===== src/rtl/tx_frame_s_pkg.sv =====
// Shared constants, state encoding and character builder for the tx_frame_s slave transmitter.
// Optional macro TX_PARITY_EN widens each character with an even-parity bit.
package tx_frame_s_pkg;

  localparam logic [7:0] SYNC_HDR = 8'hA5;

`ifdef TX_PARITY_EN
  localparam int BITS_PER_CHAR = 11;
`else
  localparam int BITS_PER_CHAR = 10;
`endif

  typedef enum logic [2:0] {
    IDLE  = 3'd0,
    WAIT  = 3'd1,
    GUARD = 3'd2,
    SEND  = 3'd3,
    TAIL  = 3'd4
  } state_t;

  typedef logic [BITS_PER_CHAR-1:0] char_t;

  // Bit 0 goes on the line first: start, data LSB first, [parity], stop.
  function automatic char_t make_char(input logic [7:0] b);
`ifdef TX_PARITY_EN
    return {1'b1, ^b, b, 1'b0};
`else
    return {1'b1, b, 1'b0};
`endif
  endfunction

endpackage


===== src/rtl/tx_frame_s_fifo.sv =====
// Single-clock show-ahead byte FIFO feeding the frame serializer.
// A push while full is accepted only if a pop frees a slot in the same cycle.
module tx_fifo_s #(
  parameter int AW = 4
) (
  input  logic       clk_sys,
  input  logic       rst_n,
  input  logic       i_push,
  input  logic [7:0] i_wdata,
  input  logic       i_pop,
  output logic [7:0] o_rdata,
  output logic       o_full,
  output logic       o_empty
);

  localparam int DEPTH = 2**AW;
  localparam logic [AW:0] FULL_CNT = (AW+1)'(DEPTH);
  localparam logic [AW:0] CNT_ONE  = (AW+1)'(1);
  localparam logic [AW-1:0] PTR_ONE = AW'(1);

  logic [7:0]    r_mem [DEPTH];
  logic [AW-1:0] r_wr;
  logic [AW-1:0] r_rd;
  logic [AW:0]   r_count;
  logic          r_full;
  logic          r_empty;
  logic [AW:0]   w_count_nxt;
  logic          w_do_push;
  logic          w_do_pop;

  assign w_do_pop  = i_pop && !r_empty;
  assign w_do_push = i_push && (!r_full || w_do_pop);

  always_comb begin
    w_count_nxt = r_count;
    if (w_do_push && !w_do_pop) begin
      w_count_nxt = r_count + CNT_ONE;
    end else if (!w_do_push && w_do_pop) begin
      w_count_nxt = r_count - CNT_ONE;
    end
  end

  always_ff @(posedge clk_sys or negedge rst_n) begin
    if (!rst_n) begin
      r_wr    <= '0;
      r_rd    <= '0;
      r_count <= '0;
      r_full  <= 1'b0;
      r_empty <= 1'b1;
    end else begin
      if (w_do_push) r_wr <= r_wr + PTR_ONE;
      if (w_do_pop)  r_rd <= r_rd + PTR_ONE;
      r_count <= w_count_nxt;
      r_full  <= (w_count_nxt == FULL_CNT);
      r_empty <= (w_count_nxt == '0);
    end
  end

  always_ff @(posedge clk_sys) begin
    if (w_do_push) r_mem[r_wr] <= i_wdata;
  end

  assign o_rdata = r_mem[r_rd];
  assign o_full  = r_full;
  assign o_empty = r_empty;

endmodule


===== src/rtl/tx_frame_s.sv =====
// Slave 485 frame transmitter: on fire_sync waits its slot, then sends A5, DEV_ID, payload, checksum.
// Optional macro TX_PARITY_EN adds an even-parity bit to every character.
module tx_frame_s
  import tx_frame_s_pkg::*;
#(
  parameter int         CLK_DIV  = 100,
  parameter int         NUM_BYTE = 8,
  parameter int         SLOT_DLY = 1000,
  parameter logic [7:0] DEV_ID   = 8'h01,
  parameter int         FIFO_AW  = 4
) (
  input  logic       clk_sys,
  input  logic       rst_n,
  input  logic       fire_sync,
  input  logic [7:0] data_in,
  input  logic       data_vld,
  output logic       data_full,
  output logic       tx_ctrl,
  output logic       tx_a,
  output logic       tx_b,
  output logic       busy,
  output logic       frame_done,
  output logic       underflow,
  output logic       sync_miss,
  output state_t     o_dbg_state
);

  localparam int NUM_CHAR = NUM_BYTE + 3;
  localparam int CNT_MAX  = (SLOT_DLY > 2*CLK_DIV) ? SLOT_DLY : 2*CLK_DIV;
  localparam int CW       = $clog2(CNT_MAX + 1);
  localparam int XW       = $clog2(NUM_CHAR + 1);
  localparam int BW       = $clog2(BITS_PER_CHAR + 1);

  localparam logic [CW-1:0] SLOT_LAST     = CW'(SLOT_DLY - 1);
  localparam logic [CW-1:0] GUARD_LAST    = CW'(2*CLK_DIV - 1);
  localparam logic [CW-1:0] BIT_LAST      = CW'(CLK_DIV - 1);
  localparam logic [CW-1:0] CNT_ONE       = CW'(1);
  localparam logic [BW-1:0] CHAR_BIT_LAST = BW'(BITS_PER_CHAR - 1);
  localparam logic [BW-1:0] BIT_ONE       = BW'(1);
  localparam logic [XW-1:0] CHAR_LAST     = XW'(NUM_CHAR - 1);
  localparam logic [XW-1:0] PAY_FIRST     = XW'(2);
  localparam logic [XW-1:0] PAY_LAST      = XW'(NUM_BYTE + 1);
  localparam logic [XW-1:0] IDX_ONE       = XW'(1);

  // Data input handshake: data_vld is a one-cycle write strobe; data_full is the
  // ready-low indication, and a strobe while full is dropped unless a pop frees a slot.

  state_t        r_state;
  logic [CW-1:0] r_cnt;
  logic [BW-1:0] r_bit;
  logic [XW-1:0] r_char;
  char_t         r_shift;
  logic [7:0]    r_sum;
  logic          r_tx_ctrl;
  logic          r_tx_a;
  logic          r_tx_b;
  logic          r_busy;
  logic          r_done;
  logic          r_uf;
  logic          r_miss;

  logic          w_load;
  logic [XW-1:0] w_ld_idx;
  logic          w_ld_pay;
  logic          w_pop;
  logic [7:0]    w_fifo_rd;
  logic          w_fifo_full;
  logic          w_fifo_empty;
  logic [7:0]    w_pay_byte;
  logic [7:0]    w_char_byte;
  char_t         w_char;

  tx_fifo_s #(.AW(FIFO_AW)) u_fifo (
    .clk_sys (clk_sys),
    .rst_n   (rst_n),
    .i_push  (data_vld),
    .i_wdata (data_in),
    .i_pop   (w_pop),
    .o_rdata (w_fifo_rd),
    .o_full  (w_fifo_full),
    .o_empty (w_fifo_empty)
  );

  // A character is loaded at the end of the guard time and at the end of every stop bit but the last.
  assign w_load = ((r_state == GUARD) && (r_cnt == GUARD_LAST)) ||
                  ((r_state == SEND) && (r_cnt == BIT_LAST) &&
                   (r_bit == CHAR_BIT_LAST) && (r_char != CHAR_LAST));
  assign w_ld_idx   = (r_state == GUARD) ? '0 : (r_char + IDX_ONE);
  assign w_ld_pay   = w_load && (w_ld_idx >= PAY_FIRST) && (w_ld_idx <= PAY_LAST);
  assign w_pop      = w_ld_pay && !w_fifo_empty;
  assign w_pay_byte = w_fifo_empty ? 8'h00 : w_fifo_rd;

  always_comb begin
    w_char_byte = w_pay_byte;
    if (w_ld_idx == '0) begin
      w_char_byte = SYNC_HDR;
    end else if (w_ld_idx == IDX_ONE) begin
      w_char_byte = DEV_ID;
    end else if (w_ld_idx == CHAR_LAST) begin
      w_char_byte = r_sum;
    end
  end

  assign w_char = make_char(w_char_byte);

  always_ff @(posedge clk_sys or negedge rst_n) begin
    if (!rst_n) begin
      r_state   <= IDLE;
      r_cnt     <= '0;
      r_bit     <= '0;
      r_char    <= '0;
      r_shift   <= '1;
      r_sum     <= '0;
      r_tx_ctrl <= 1'b0;
      r_tx_a    <= 1'b1;
      r_tx_b    <= 1'b0;
      r_busy    <= 1'b0;
      r_done    <= 1'b0;
      r_uf      <= 1'b0;
      r_miss    <= 1'b0;
    end else begin
      r_done <= 1'b0;
      r_uf   <= 1'b0;
      r_miss <= fire_sync && (r_state != IDLE);
      case (r_state)
        IDLE: begin
          if (fire_sync) begin
            r_state <= WAIT;
            r_busy  <= 1'b1;
            r_cnt   <= '0;
            r_sum   <= DEV_ID;
          end
        end
        WAIT: begin
          if (r_cnt == SLOT_LAST) begin
            r_state   <= GUARD;
            r_tx_ctrl <= 1'b1;
            r_cnt     <= '0;
          end else begin
            r_cnt <= r_cnt + CNT_ONE;
          end
        end
        GUARD: begin
          if (r_cnt == GUARD_LAST) begin
            r_state <= SEND;
            r_cnt   <= '0;
            r_bit   <= '0;
            r_char  <= '0;
          end else begin
            r_cnt <= r_cnt + CNT_ONE;
          end
        end
        SEND: begin
          if (r_cnt == BIT_LAST) begin
            r_cnt <= '0;
            if (r_bit == CHAR_BIT_LAST) begin
              r_bit <= '0;
              if (r_char == CHAR_LAST) begin
                r_state <= TAIL;
              end else begin
                r_char <= r_char + IDX_ONE;
              end
            end else begin
              r_bit   <= r_bit + BIT_ONE;
              r_tx_a  <= r_shift[0];
              r_tx_b  <= ~r_shift[0];
              r_shift <= r_shift >> 1;
            end
          end else begin
            r_cnt <= r_cnt + CNT_ONE;
          end
        end
        TAIL: begin
          if (r_cnt == BIT_LAST) begin
            r_state   <= IDLE;
            r_cnt     <= '0;
            r_tx_ctrl <= 1'b0;
            r_busy    <= 1'b0;
            r_done    <= 1'b1;
          end else begin
            r_cnt <= r_cnt + CNT_ONE;
          end
        end
        default: begin
          r_state   <= IDLE;
          r_tx_ctrl <= 1'b0;
          r_busy    <= 1'b0;
        end
      endcase
      // Start bit goes out immediately; the remaining bits wait in the shifter.
      if (w_load) begin
        r_tx_a  <= 1'b0;
        r_tx_b  <= 1'b1;
        r_shift <= w_char >> 1;
        if (w_ld_pay) begin
          r_sum <= r_sum + w_pay_byte;
          r_uf  <= w_fifo_empty;
        end
      end
    end
  end

  assign data_full   = w_fifo_full;
  assign tx_ctrl     = r_tx_ctrl;
  assign tx_a        = r_tx_a;
  assign tx_b        = r_tx_b;
  assign busy        = r_busy;
  assign frame_done  = r_done;
  assign underflow   = r_uf;
  assign sync_miss   = r_miss;
  assign o_dbg_state = r_state;

endmodule


===== config.mk =====
export PLATFORM = asap7
export DESIGN_NAME = tx_frame_s
export DESIGN_NICKNAME = d
export VERILOG_FILES = /design/src/rtl/tx_frame_s_pkg.sv /design/src/rtl/tx_frame_s_fifo.sv /design/src/rtl/tx_frame_s.sv
export SDC_FILE = /design/constraint.sdc
export NUM_CORES = 1
export LEC_CHECK = 0
export ABC_CLOCK_PERIOD_IN_PS = 720
export BUFFER_PORTS_ARGS = -buffer_cell BUFx2_ASAP7_75t_R
export CAP_MARGIN = 15
export CORE_MARGIN = 1.2
export CORE_UTILIZATION = 54
export CORNER = TC
export DETAILED_ROUTE_END_ITERATION = 7
export GPL_TIMING_DRIVEN = 0
export HOLD_SLACK_MARGIN = 2.0
export PLACE_DENSITY = 0.82
export REMOVE_ABC_BUFFERS = 1
export SYNTH_ARGS = -nofsm -noshare
export SYNTH_HDL_FRONTEND = slang
export SYNTH_SLANG_ARGS = --single-unit

===== constraint.sdc =====
# times in ps, capacitances in fF
create_clock -name clk_sys -period 720 [get_ports clk_sys]
set_input_delay 144 -clock clk_sys [delete_from_list [all_inputs] [get_ports clk_sys]]
set_output_delay 144 -clock clk_sys [all_outputs]
set_load 2 [all_outputs]

; ---- Word-level counts from Yosys, hierarchy flattened
; Memory sizes are Yosys's and may differ from the RTL's.
; Index checks and enable logic that the tools add are counted.
[word_totals]
out_inout_bits = 11
romBits = 0
memories = 1
wordCells = 145
regBits = 61
input_bits = 12
latchBits = 0
mem_bits_rw = 128
[memory_table]
columns = name, depth, word_bits, rd, rd_clocked_by_memory_dff, wr, line_no
row1 = u_fifo.r_mem, 16, 8, 1, 0, 1, tx_frame_s_fifo.sv:21  ; logic [7:0] r_mem [DEPTH];
[op_classes]
n_reduce_logical = 36
mul = 0
magnitude_cmp = 2
n_addsub = 8
n_div = 0
shifts = 0
bitwise_logic = 3
n_mux = 55
n_eq_ne = 22
[op_table]
columns = cell, count
row1 = 10-bit two-way mux, 8
row2 = 8-bit two-way mux, 8
row3 = 10-bit one-hot mux with 4 select lines, 1
row4 = 4-bit two-way mux, 7
row5 = 3-bit two-way mux, 7
row6 = 1-bit two-way mux, 17
row7 = "4-bit by 1-bit adder with 4-bit output, second input constant", 4
row8 = 4-bit one-hot mux with 2 select lines, 2
row9 = 3-bit one-hot mux with 5 select lines, 1
row10 = "4-bit == test, second input constant", 3
row11 = 1-bit logical AND, 12
row12 = 3-bit AND reduction, 4
row13 = "10-bit by 1-bit adder with 10-bit output, second input constant", 1
row14 = "10-bit == test, second input constant", 1
row15 = "10-bit by 7-bit == test with 1-bit output, second input constant", 1
row16 = "10-bit by 8-bit == test with 1-bit output, second input constant", 1
row17 = 5-bit two-way mux, 2
row18 = "2-bit != test, second input constant", 5
row19 = 8-bit adder, 1
row20 = "2-bit by 1-bit != test with 1-bit output, second input constant", 4
row21 = 7-bit AND reduction, 1
row22 = "3-bit by 2-bit == test with 1-bit output, second input constant", 2
row23 = 1-bit one-hot mux with 3 select lines, 2
row24 = 2-bit nonzero test, 3
row25 = 21 further kinds, 28

; ---- Longest topological paths before layout
; Gate-level depths: netlist (run 1).
[depth]
depth_word = 16
depth_mapped = 18
mapped_depth_nobuf = 14

; ---- Modules after synthesis
; Synthesis (run 1) repeated with hierarchy kept, for this count alone.
[hier_totals]
cells_unflattened = 1102
area_unflattened_um2 = 147.156
[modules_own_cells]
columns = mod, seq_area_each_um2, instances, area_each_um2, cells_per_inst
row1 = tx_fifo_s, 43.011, 1, 100.558, 751
row2 = tx_frame_s, 17.438, 1, 46.598, 351

; ---- Worst setup path after synthesis (run 1)
; Ideal clock, no wire load.
[synth_path]
path_kind = register to register
start = register u_fifo.r_rd[0]
end = register r_sum[7]
slack_ps = 126.1
required_ps = 701.2
period_less_slack_ps = 593.9
setup_time_ps = 18.8
path_buffers = 4
arrival_time_ps = 575.1
stages_incl_launch_ff = 19
path_cell_list = DFFASRHQNx1 > BUFx6f > BUFx3 > BUFx3 > BUFx2 > NAND2x1 > OA211x2 > OR3x1 > AND3x1 > OA21x2 > AND2x2 > FAx1 > FAx1 > AOI221x1 > OAI22x1 > AO222x2 > NAND3x1 > AND3x1 > OA22x2
[synth_via]
elab_chain_cells = 5
[synth_lines]
columns = element, line_no
row1 = from (decl), tx_frame_s_fifo.sv:23  ; logic [AW-1:0] r_rd;
row2 = from (signal assigned), tx_frame_s_fifo.sv:52  ; if (w_do_pop) r_rd <= r_rd + PTR_ONE;
row3 = memory read 16 x 8 bit, -
row4 = 8-bit two-way mux, tx_frame_s.sv:91  ; assign w_pay_byte = w_fifo_empty ? 8'h00 : w_fifo_rd;
row5 = 8-bit adder, tx_frame_s.sv:196  ; r_sum <= r_sum + w_pay_byte;
row6 = 8-bit two-way mux, tx_frame_s.sv:195  ; if (w_ld_pay) begin
row7 = 8-bit two-way mux, tx_frame_s.sv:191  ; if (w_load) begin
row8 = to (signal assigned), tx_frame_s.sv:196
row9 = to (decl), tx_frame_s.sv:53  ; logic [7:0] r_sum;
; No other way between the ends.
; A chain may end at the register's enable or synchronous reset.

; ---- Worst setup path in the final report (run 1)
[layout_path]
start = register u_fifo.r_rd[1]
end = register r_sum[7]
; Same word-level chain as after synthesis.

==> key figures, run 1 <==
Drt
  – DRC errors left: 0
  – M4 wire len: 218 um
  – DRT Wirelength: 2.64 mm
  – Drt first pass iters: 4
  – Iter 0 DRT Violations: 261
  – WL per Instance: 2.11 um
  – Via density: ~7.7
  – DR vias: around 9600
  – Post-DRT Antenna Nets: 0
  – Wire length on M2: between 1 and 1.5 mm
  – Highest routed layer: M5
  – M3 routed WL: about 1.4 mm

Synth
  – Area leader, netlist: DFFHQNx1
  – Synthesis Warnings: 1
  – Syn Inst Count: ~1100
  – Yosys top cell area share: ~25%
  – Synth cell types: 48
  – Post-synth ARST share: between 30% and 40%
  – Leading post-synthesis cells by cell area: DFFHQNx1 25%, DFFASRHQNx1 16%, OA21x2 10%
  – Synthesized area: 148 um^2
  – Yosys reg bits: ~190
  – Commonest cells post-synth: 161 x NAND2x1, 149 x OA21x2, 128 x DFFHQNx1, 91 x AO21x1, 76 x INVx1
  – Syn Area/Cell: approximately 0.14 um^2
  – Count leader, synth: NAND2x1
  – Post-synthesis sequential area ratio: between 40 and 50%
  – Top FF cell, synth: DFFHQNx1

Floorplan
  – Die width: between 15 and 20 um
  – Die Y: about 19 um
  – Row count: 60
  – Number of I/O pins: 23
  – Initial Util: ~55%
  – Die area: around 360 um^2
  – Core area: roughly 270 um^2

Worst setup path
  – Data arrival, critical path: ~730 ps
  – Crit end category: register
  – CP required: between 700 and 800 ps
  – Slowest CP cell: DFFASRHQNx1
  – Reg2Reg Depth: 14
  – Setup crit start: u_fifo.r_rd[1]
  – Critical path class: register to register
  – Crit Path Max Fanout: 23
  – CP startpoint kind: register
  – Critical R2R Launch: u_fifo.r_rd[1]
  – Largest stage delay on the critical path: 127 ps
  – CP cell instances: INVx2 > OA211x2 > OR3x1 > AND3x1 > OA21x2 > AND2x2 > FAx1 > FAx1 > AOI221x1 > OAI22x1 > AO222x2 > NAND3x1 > AND3x1 > OA22x2

Timing
  – Skew final: just under 8 ps
  – Final setup viols: 0
  – Peak Freq: 1520 MHz
  – Final hold vios: 0
  – Final Worst Setup Slack: roughly 60 ps
  – Pins over their slew limit: 0
  – RSZ-0062 raised after global routing: false
  – Final period util: 91.5%
  – Actual slew at the worst max-slew pin: about 170 ps
  – Slew margin rel.: 47.9%
  – Final min period: roughly 660 ps

Placement
  – Port Buffers: 22
  – DP HPWL: ~1.8 mm
  – Pre-CTS WS: about 35 ps
  – GP Congestion: between 0.5 and 0.6

CTS
  – Worst-skew pair later-pin latency: 88 ps
  – CTS buffer count: 17
  – Sink Count: between 150 and 200
  – Post-CTS sizing: 0
  – Post-CTS Hold Buffers: 0
  – Post-CTS Setup Repair Bufs: 0
  – CTS tree: done
  – Worst-path clk slew: 19 ps
  – Root Buffer: BUFx4
  – Max clock buf depth: 2
  – CTS H-tree depth: 4

Min path
  – Hold Path Depth: 1
  – HP Start: r_shift[0]
  – Worst min path class: register to register

Finish
  – Layout cell share with drive strength beyond 1: roughly 33%
  – Fill count: around 1300
  – Final core occ: between 50 and 60%
  – Area Overhead vs Synth: 6.56%
  – # diodes: 0
  – Nets: approximately 1100

Global routing
  – Global route overflow: 0
  – GRT Overall Usage: under 10%
  – Largest net degree at the start of global routing: 62
  – Via count of the first global-routing pass: 8652
  – First-pass GRT wire length: between 4 and 5 mm

Power and ir drop
  – PwrDens: between 8000 and 9000 nW/um^2
  – Pleak: about 130 nW
  – VDD IR max: ~2.4 mV

Run status
  – Status: finished, final reports clean

Flow run
  – Max-cap viol count: 0
metal layers:
metal | vias up | track usage (%)
M4 | 37 | 1.68
M7 | - | 0
M2 | 5399 | 20.8
M5 | 0 | 1.48
M3 | 464 | 18.4
M6 | 0 | 0
M1 | 3722 | -
state kept, by name, indices dropped and copies added, names as in the netlist, 3 cells and up:
name / flops
r_sum: 8
u_fifo.r_count: 5
r_bit: 4
u_fifo.r_rd: 4
r_cnt: 10
r_shift: 10
u_fifo.r_wr: 4
r_char: 4
u_fifo.r_mem: 128
o_dbg_state: 3
worst max-delay path, delay by kind of cell (launching register included):
family	cells	cell delay (ps)
adders and majority gates	2	107
buffers and inverters	1	61
DFF	1	127
AOI/OAI and AO/OA	6	212
and+or+nand+nor	5	127
worst paths after layout:
kind	slack, ps	end
min in group asynchronous	63	tx_b
setup reg to reg	61	r_sum[7]
setup / recovery	61	r_sum[7]
hold reg to reg	57	r_shift[0]
hold / removal	57	r_shift[0]
max in group asynchronous	536	u_fifo.o_empty
layout by cell type (no fill, tap or decap), types with 36 or more instances in the layout:
cell type      n
INVx1         75
OA21x2       149
DFFHQNx1     128
TIEHIx1       61
OA211x2       36
NAND2x1      161
AND2x2        57
DFFASRHQNx1   61
AO21x1        91
report_power, final:
| group | total, W | leakage, nW | internal (W) | switching (W) |
|---|---|---|---|---|
| sequential | 0.000550 | 38.4 | 0.000473 | 0.0000777 |
| clock | 0.000264 | 8.03 | 0.000128 | 0.000136 |
| combinational | 0.000497 | 81.6 | 0.000289 | 0.000209 |
cells by family after synthesis:
kind of cell	synth area share (%)
adder cells (fa/ha/maj)	0.276
AO/OA/AOI/OAI	27.0
XOR/XNOR	2.28
other	0.0296
flip-flops	40.9
buffers and inverters	6.91
AND/OR/NAND/NOR	22.6
per-stage QoR:
step	setup TNS (ps)	instance area [um^2]	total power, W	hold WS (ps)	cells
2_1_floorplan	-452	144	0.00100	54.7	1069
3_3_place_gp	-2048	149	0.00104	56.5	1211
3_5_place_dp	0	150	0.00105	57.2	1217
4_1_cts	0	157	0.00131	56.8	1249
5_1_grt	0	157	0.00135	58.6	1251
6_report	0	157	0.00131	56.7	1251
layout make-up:
cell class / instances / area (um^2) / share of cell area [%]
Inverter: 78 / 3.46 / 2.19
Clock buffer: 20 / 3.95 / 2.51
Tie cell: 61 / 2.67 / 1.69
Sequential cell: 189 / 60.4 / 38.4
Tap cell: 120 / 3.50 / 2.22
Clock inverter: 12 / 3.13 / 1.99
Timing Repair Buffer: 30 / 3.24 / 2.06
Multi-Input combinational cell: 741 / 77.0 / 48.9
Power figures use the tool's default switching activity.
==> run 2, diff against run 1 <==
--- a/config.mk
+++ b/config.mk
@@ -9,12 +9,12 @@
 export BUFFER_PORTS_ARGS = -buffer_cell BUFx2_ASAP7_75t_R
 export CAP_MARGIN = 15
 export CORE_MARGIN = 1.2
-export CORE_UTILIZATION = 54
+export CORE_UTILIZATION = 63
 export CORNER = TC
 export DETAILED_ROUTE_END_ITERATION = 7
 export GPL_TIMING_DRIVEN = 0
 export HOLD_SLACK_MARGIN = 2.0
-export PLACE_DENSITY = 0.82
+export PLACE_DENSITY = 0.91
 export REMOVE_ABC_BUFFERS = 1
 export SYNTH_ARGS = -nofsm -noshare
 export SYNTH_HDL_FRONTEND = slang
==> run 2 against run 1 <==
Compared with the run above:
- setup slack worse by 14 ps
- critical endpoint unchanged
- highest routed layer unchanged
- clock skew down 0.20 ps
- total power up 0.33%
- final area about the same
- via count up 2.2%
- critical path depth unchanged
- first-iteration DRC count up 2.7%
==> key figures, run 2 (same netlist as run 1, synthesis figures left out) <==
Run status
  – Status: finished, final reports clean

Drt
  – Drt first pass iters: 4 (unchanged)
  – Iter 0 DRT Violations: 268 (+2.7%)
  – WL per Instance: 2.14 um (+1.4%)
  – Post-DRT Antenna Nets: 0 (unchanged)
  – DRT Wirelength: 2.66 mm (+0.72%)
  – DR vias: 9830 (+2.2%)
  – DRC errors left: 0 (unchanged)
  – Via density: 7.91 (+2.9%)

Timing
  – Peak Freq: 1490 MHz (-2.1%)
  – Skew final: 7.64 ps (-0.200 ps)
  – Final Worst Setup Slack: 47.5 ps (-13.8 ps)
  – Actual slew at the worst max-slew pin: 294 ps (+127 ps)
  – Slew margin rel.: 8.08% (-40 points)
  – RSZ-0062 raised after global routing: false
  – Final period util: 93.4% (+1.9 points)
  – Final min period: 673 ps (+13.8 ps)
  – Final hold vios: 0 (unchanged)
  – Pins over their slew limit: 0 (unchanged)
  – Hold slack: 57.2 ps (+0.496 ps)
  – Final setup viols: 0 (unchanged)
  – Setup_tns: 0 ps (unchanged)

Power and ir drop
  – VDD IR max: 2.91 mV (+21%)
  – PwrDens: 8360 nW/um^2 (+0.36%)
  – Pwr Total: 0.00132 W (+0.33%)
  – Pleak: 128 nW (-0.12%)

Floorplan
  – Row count: 56 (-6.7%)
  – Die area: 314 um^2 (-13%)
  – Die Y: 17.7 um (-6.5%)
  – Core area: 230 um^2 (-14%)
  – Die width: 17.7 um (-6.5%)
  – Initial Util: 64.2% (+8.8 points)
  – Number of I/O pins: 23 (unchanged)

Min path
  – Hold Path Depth: 1 (unchanged)
  – Hold EP: r_shift[1]
  – Worst min path class: register to register
  – HP Start: r_shift[1]

Flow run
  – Max-cap viol count: 0 (unchanged)

CTS
  – Max clock buf depth: 2 (unchanged)
  – Post-CTS sizing: 0 (unchanged)
  – Worst-path clk slew: 19 ps (about the same)
  – Sink Count: 189 (unchanged)
  – CTS tree: done
  – Worst-skew pair later-pin latency: 90 ps (about the same)
  – CTS H-tree depth: 4 (unchanged)
  – Root Buffer: BUFx4
  – Post-CTS Setup Repair Bufs: 0 (unchanged)
  – Post-CTS Hold Buffers: 0 (unchanged)
  – CTS buffer count: 17 (unchanged)

Worst setup path
  – Critical R2R Launch: u_fifo.r_rd[1]
  – Crit Path Max Fanout: 23 (unchanged)
  – CP Buf/Inv Count: 1 (unchanged)
  – Reg2Reg Setup Slack: 47 ps (-14 ps)
  – Setup crit start: u_fifo.r_rd[1]
  – Data arrival, critical path: 745 ps (+16 ps)
  – Slowest CP cell: DFFASRHQNx1
  – Delay-heaviest family, CP: compound AO/OA/AOI/OAI gates
  – Crit end category: register
  – Largest stage delay on the critical path: 130 ps (+3 ps)
  – CP required: 792 ps (+2 ps)
  – Critical path class: register to register
  – CP cell instances: INVx2 > OA211x2 > OR3x1 > AND3x1 > OA21x2 > AND2x2 > FAx1 > FAx1 > AOI221x1 > OAI22x1 > AO222x2 > NAND3x1 > AND3x1 > OA22x2
  – Reg2Reg Depth: 14 (unchanged)
  – CP startpoint kind: register
  – Reg2reg end: r_sum[7]

Global routing
  – GRT Overall Usage: 10.2% (+1.4 points)
  – Via count of the first global-routing pass: 8662 (+0.12%)
  – First-pass GRT wire length: 4.31 mm (+1.9%)
  – Global route overflow: 0 (unchanged)
  – Largest net degree at the start of global routing: 62 (unchanged)

Finish
  – Most common cell after layout, fill and taps aside: NAND2x1
  – Area Overhead vs Synth: 6.53% (about the same)
  – Most frequent cells in the layout: 161 x NAND2x1, 149 x OA21x2, 128 x DFFHQNx1, 91 x AO21x1, 75 x INVx1
  – Layout cell share with drive strength beyond 1: 32.7% (-0.059 points)
  – Multi-input gate area: 77.0 um^2 (unchanged)
  – Nets: 1131 (-0.088%)
  – Fill count: 1049 (-20%)
  – Max reg flops: 128 (unchanged)
  – Largest Register: u_fifo.r_mem
  – # diodes: 0 (unchanged)
  – Post-route design area: 157 um^2 (about the same)
  – Register area: 60.4 um^2 (unchanged)
  – Largest regs: u_fifo.r_mem: 128 flops, r_cnt: 10 flops, r_shift: 10 flops

Placement
  – Port Buffers: 22 (unchanged)
  – DP Area: 150 um^2 (about the same)
  – Pre-CTS WS: 22.8 ps (-12.4 ps)
  – DP HPWL: 1.74 mm (-1.9%)
  – GP Congestion: 0.570 (-0.49%)
## run 2: cell types whose count changed in the layout (fill, tap and decap cells not counted), sizes merged
cell     previous run  this run
BUF                50        47
CKINVDC             8        11
INV                82        81
## run 2: power by group
group | leakage (nW) | internal [W] | switching (W) | total, W
Clock | 8.17 | 0.000119 | 0.000149 | 0.000268
Combinational | 81.4 | 0.000288 | 0.000210 | 0.000498
Sequential | 38.4 | 0.000472 | 0.0000785 | 0.000551
Total | 128 | 0.000879 | 0.000437 | 0.00132
## run 2: final cells by class
| cell class | instances | area share, % |
|---|---|---|
| Clock inverter | 14 | 2.68 |
| Tap cell | 112 | 2.08 |
| Sequential cell | 189 | 38.4 |
| Timing Repair Buffer | 29 | 1.82 |
| Tie cell | 61 | 1.70 |
| Inverter | 78 | 2.20 |
| Clock buffer | 18 | 2.19 |
| Multi-Input combinational cell | 741 | 48.9 |
## run 2: worst max path at each step
stage                     endpoint  slack [ps]  cells after the start
after floorplan           r_sum[7]        -134                     12
after global placement    r_sum[7]        -299                     12
after detailed placement  r_sum[7]          23                     14
after CTS                 r_sum[7]          19                     14
after global routing      r_sum[7]          27                     14
final                     r_sum[7]          47                     14
## run 2: through the flow
stage,util (%),cells
final,68.4,1242
after global routing,68.4,1242
after CTS,68.4,1242
after detailed placement,65.0,1210
after global placement,64.5,1203
after floorplan,-,1069
## run 2: per-layer routing
metal | track usage (%) | wire length (um) | vias to the layer above
M1 | - | - | 3720
M2 | 24.5 | 1000 | 5493
M3 | 21.2 | 1380 | 582
M4 | 2.05 | 246 | 35
M5 | 1.61 | 30 | 0
M6 | 0 | 0 | 0
M7 | 0 | 0 | -
==> run 3, diff against run 2 <==
--- a/config.mk
+++ b/config.mk
@@ -5,16 +5,16 @@
 export SDC_FILE = /design/constraint.sdc
 export NUM_CORES = 1
 export LEC_CHECK = 0
-export ABC_CLOCK_PERIOD_IN_PS = 720
+export ABC_CLOCK_PERIOD_IN_PS = 870
 export BUFFER_PORTS_ARGS = -buffer_cell BUFx2_ASAP7_75t_R
 export CAP_MARGIN = 15
 export CORE_MARGIN = 1.2
-export CORE_UTILIZATION = 63
+export CORE_UTILIZATION = 68
 export CORNER = TC
 export DETAILED_ROUTE_END_ITERATION = 7
 export GPL_TIMING_DRIVEN = 0
 export HOLD_SLACK_MARGIN = 2.0
-export PLACE_DENSITY = 0.91
+export PLACE_DENSITY = 0.95
 export REMOVE_ABC_BUFFERS = 1
 export SYNTH_ARGS = -nofsm -noshare
 export SYNTH_HDL_FRONTEND = slang
==> constraint.sdc (replaced) <==
# times in ps, capacitances in fF
create_clock -name clk_sys -period 870 [get_ports clk_sys]
set_input_delay 174 -clock clk_sys [delete_from_list [all_inputs] [get_ports clk_sys]]
set_output_delay 174 -clock clk_sys [all_outputs]
set_load 2 [all_outputs]
==> run 3 against run 2 <==
Compared with the run above:
- sequential power down 17%
- hold slack worse by 0.18 ps
- clock skew up 0.69 ps
- maximum frequency down 4.1%
- cell count down 0.48%
- setup slack better by 120 ps
- first-iteration DRC count down 19%
- via count up 1.2%
- highest routed layer unchanged
==> key figures, run 3 (same netlist as run 1, synthesis figures left out) <==
Timing
  – Final setup viols: 0 (unchanged)
  – RSZ-0062 raised after global routing: false
  – Peak Freq: 1430 MHz (-4.1%)
  – Pins over their slew limit: 0 (unchanged)
  – Final hold vios: 0 (unchanged)
  – Final period util: 80.6% (-13 points)
  – Actual slew at the worst max-slew pin: 287 ps (-6.84 ps)
  – Slew margin rel.: 10.2% (+2.1 points)
  – Final min period: 701 ps (+28.8 ps)
  – Hold slack: 57.0 ps (-0.181 ps)
  – Skew final: 8.34 ps (+0.695 ps)

Floorplan
  – Number of I/O pins: 23 (unchanged)
  – Die area: 294 um^2 (-6.4%)
  – Die width: 17.1 um (-3.2%)
  – Initial Util: 69.0% (+4.8 points)
  – Die Y: 17.1 um (-3.2%)
  – Core area: 214 um^2 (-7.0%)
  – Row count: 54 (-3.6%)

Min path
  – Worst min path class: register to register

Finish
  – Most common cell after layout, fill and taps aside: NAND2x1
  – Largest regs: u_fifo.r_mem: 128 flops, r_cnt: 10 flops, r_shift: 10 flops
  – Largest Register: u_fifo.r_mem
  – # diodes: 0 (unchanged)
  – Layout cell share with drive strength beyond 1: 32.5% (-0.21 points)
  – Max reg flops: 128 (unchanged)
  – Post-route design area: 157 um^2 (-0.50%)
  – Nets: 1130 (-0.088%)
  – Area Overhead vs Synth: 6.00%
  – Most frequent cells in the layout: 161 x NAND2x1, 149 x OA21x2, 128 x DFFHQNx1, 91 x AO21x1, 76 x INVx1

Placement
  – DP HPWL: 1.75 mm (+0.87%)
  – GP Congestion: 0.583 (+2.2%)
  – Port Buffers: 22 (unchanged)
  – DP Area: 149 um^2 (-0.17%)

Global routing
  – Global route overflow: 0 (unchanged)
  – Largest net degree at the start of global routing: 62 (unchanged)
  – First-pass GRT wire length: 4.34 mm (+0.58%)
  – Via count of the first global-routing pass: 8798 (+1.6%)
  – GRT Overall Usage: 11.0% (+0.78 points)

CTS
  – CTS tree: done
  – Post-CTS sizing: 0 (unchanged)
  – Worst-path clk slew: 18 ps (about the same)
  – Sink Count: 189 (unchanged)
  – Max clock buf depth: 2 (unchanged)
  – Post-CTS Setup Repair Bufs: 0 (unchanged)
  – Post-CTS Hold Buffers: 0 (unchanged)
  – CTS H-tree depth: 4 (unchanged)
  – Worst-skew pair later-pin latency: 89 ps (about the same)
  – CTS buffer count: 17 (unchanged)
  – Root Buffer: BUFx4

Drt
  – Post-DRT Antenna Nets: 0 (unchanged)
  – Drt first pass iters: 4 (unchanged)
  – Iter 0 DRT Violations: 216 (-19%)
  – DRC errors left: 0 (unchanged)
  – Via density: 8.05 (+1.7%)
  – DR vias: 9951 (+1.2%)
  – WL per Instance: 2.18 um (+1.8%)
  – DRT Wirelength: 2.70 mm (+1.3%)

Power and ir drop
  – PwrDens: 7010 nW/um^2 (-16%)
  – Switch Pwr: 0.000351 W (-20%)
  – VDD IR max: 2.31 mV (-20%)
  – Pwr Total: 0.00110 W (-17%)
  – Pleak: 128 nW (-0.13%)
  – Clock power frac: 20.6% (+0.2 points)
  – Seq pwr share: 41.6% (-0.2 points)
  – Switching portion of total power: 32.0% (-1.2 points)
  – Comb power frac: 37.8% (about the same)
  – Internal Power: 0.000747 W (-15%)

Worst setup path
  – CP required: 941 ps (+148 ps)
  – CP startpoint kind: register
  – Crit end category: register
  – Data arrival, critical path: 772 ps (+27 ps)
  – Crit Path Max Fanout: 23 (unchanged)
  – Critical path class: register to register

Run status
  – Status: finished, final reports clean

Flow run
  – Max-cap viol count: 0 (unchanged)
-- run 3: worst max-delay path, stage by stage (launching register included) --
cell and delay, ps:
DFFASRHQNx1 128, INVx1 93, OA211x2 69, OR3x1 34, AND3x1 19, OA21x2 31, AND2x2 26, FAx1 55
FAx1 49, AOI221x1 29, OAI22x1 23, AO222x2 52, NAND3x1 21, AND3x1 30, OA22x2 22
-- run 3: power by group through the flow --
stage | combinational, W | sequential [W] | clock, W
floorplan | 0.000372 | 0.000458 | 0
global placement | 0.000399 | 0.000463 | 0
detailed placement | 0.000407 | 0.000464 | 0
CTS | 0.000411 | 0.000457 | 0.000226
global route | 0.000432 | 0.000462 | 0.000233
finish | 0.000414 | 0.000457 | 0.000226
-- run 3: final cells by class --
type                    count  area [um^2]
multi-input cells         741         77.0
flip-flops and latches    189         60.4
fillers                   914         57.5
clock buffers              21         4.48
inverters                  78         3.44
well taps                 108         3.15
repair buffers             28         2.71
clock inverters            10         2.67
tie cells                  61         2.67
-- run 3: final timing paths --
kind / from / endpoint / slack (ps) / depth (start not counted)
hold / removal: r_shift[1] / r_shift[1] / 57 / 1
min in group asynchronous: rst_n / r_cnt[5] / 144 / 1
max in group asynchronous: rst_n / r_shift[1] / 603 / 1
setup reg to reg: u_fifo.r_rd[1] / r_sum[7] / 169 / 14
hold reg to reg: r_shift[1] / r_shift[1] / 57 / 1
setup / recovery: u_fifo.r_rd[1] / r_sum[7] / 169 / 14
-- run 3: metal layers --
| layer | global-route usage [%] | vias up | routed length [um] |
|---|---|---|---|
| M1 | - | 3717 | - |
| M2 | 25.6 | 5487 | 959 |
| M3 | 23.4 | 692 | 1410 |
| M4 | 2.31 | 55 | 292 |
| M5 | 1.76 | 0 | 35 |
| M6 | 0 | 0 | 0 |
| M7 | 0 | - | 0 |
-- run 3: metrics by stage --
step	setup slack, ps	utilization (%)	instances	TNS (ps)
CTS	185	73.1	1236	0
global route	163	73.1	1236	0
floorplan	16.0	-	1069	0
detailed placement	188	69.8	1205	0
global placement	-143	69.3	1199	-472
finish	169	73.1	1236	0
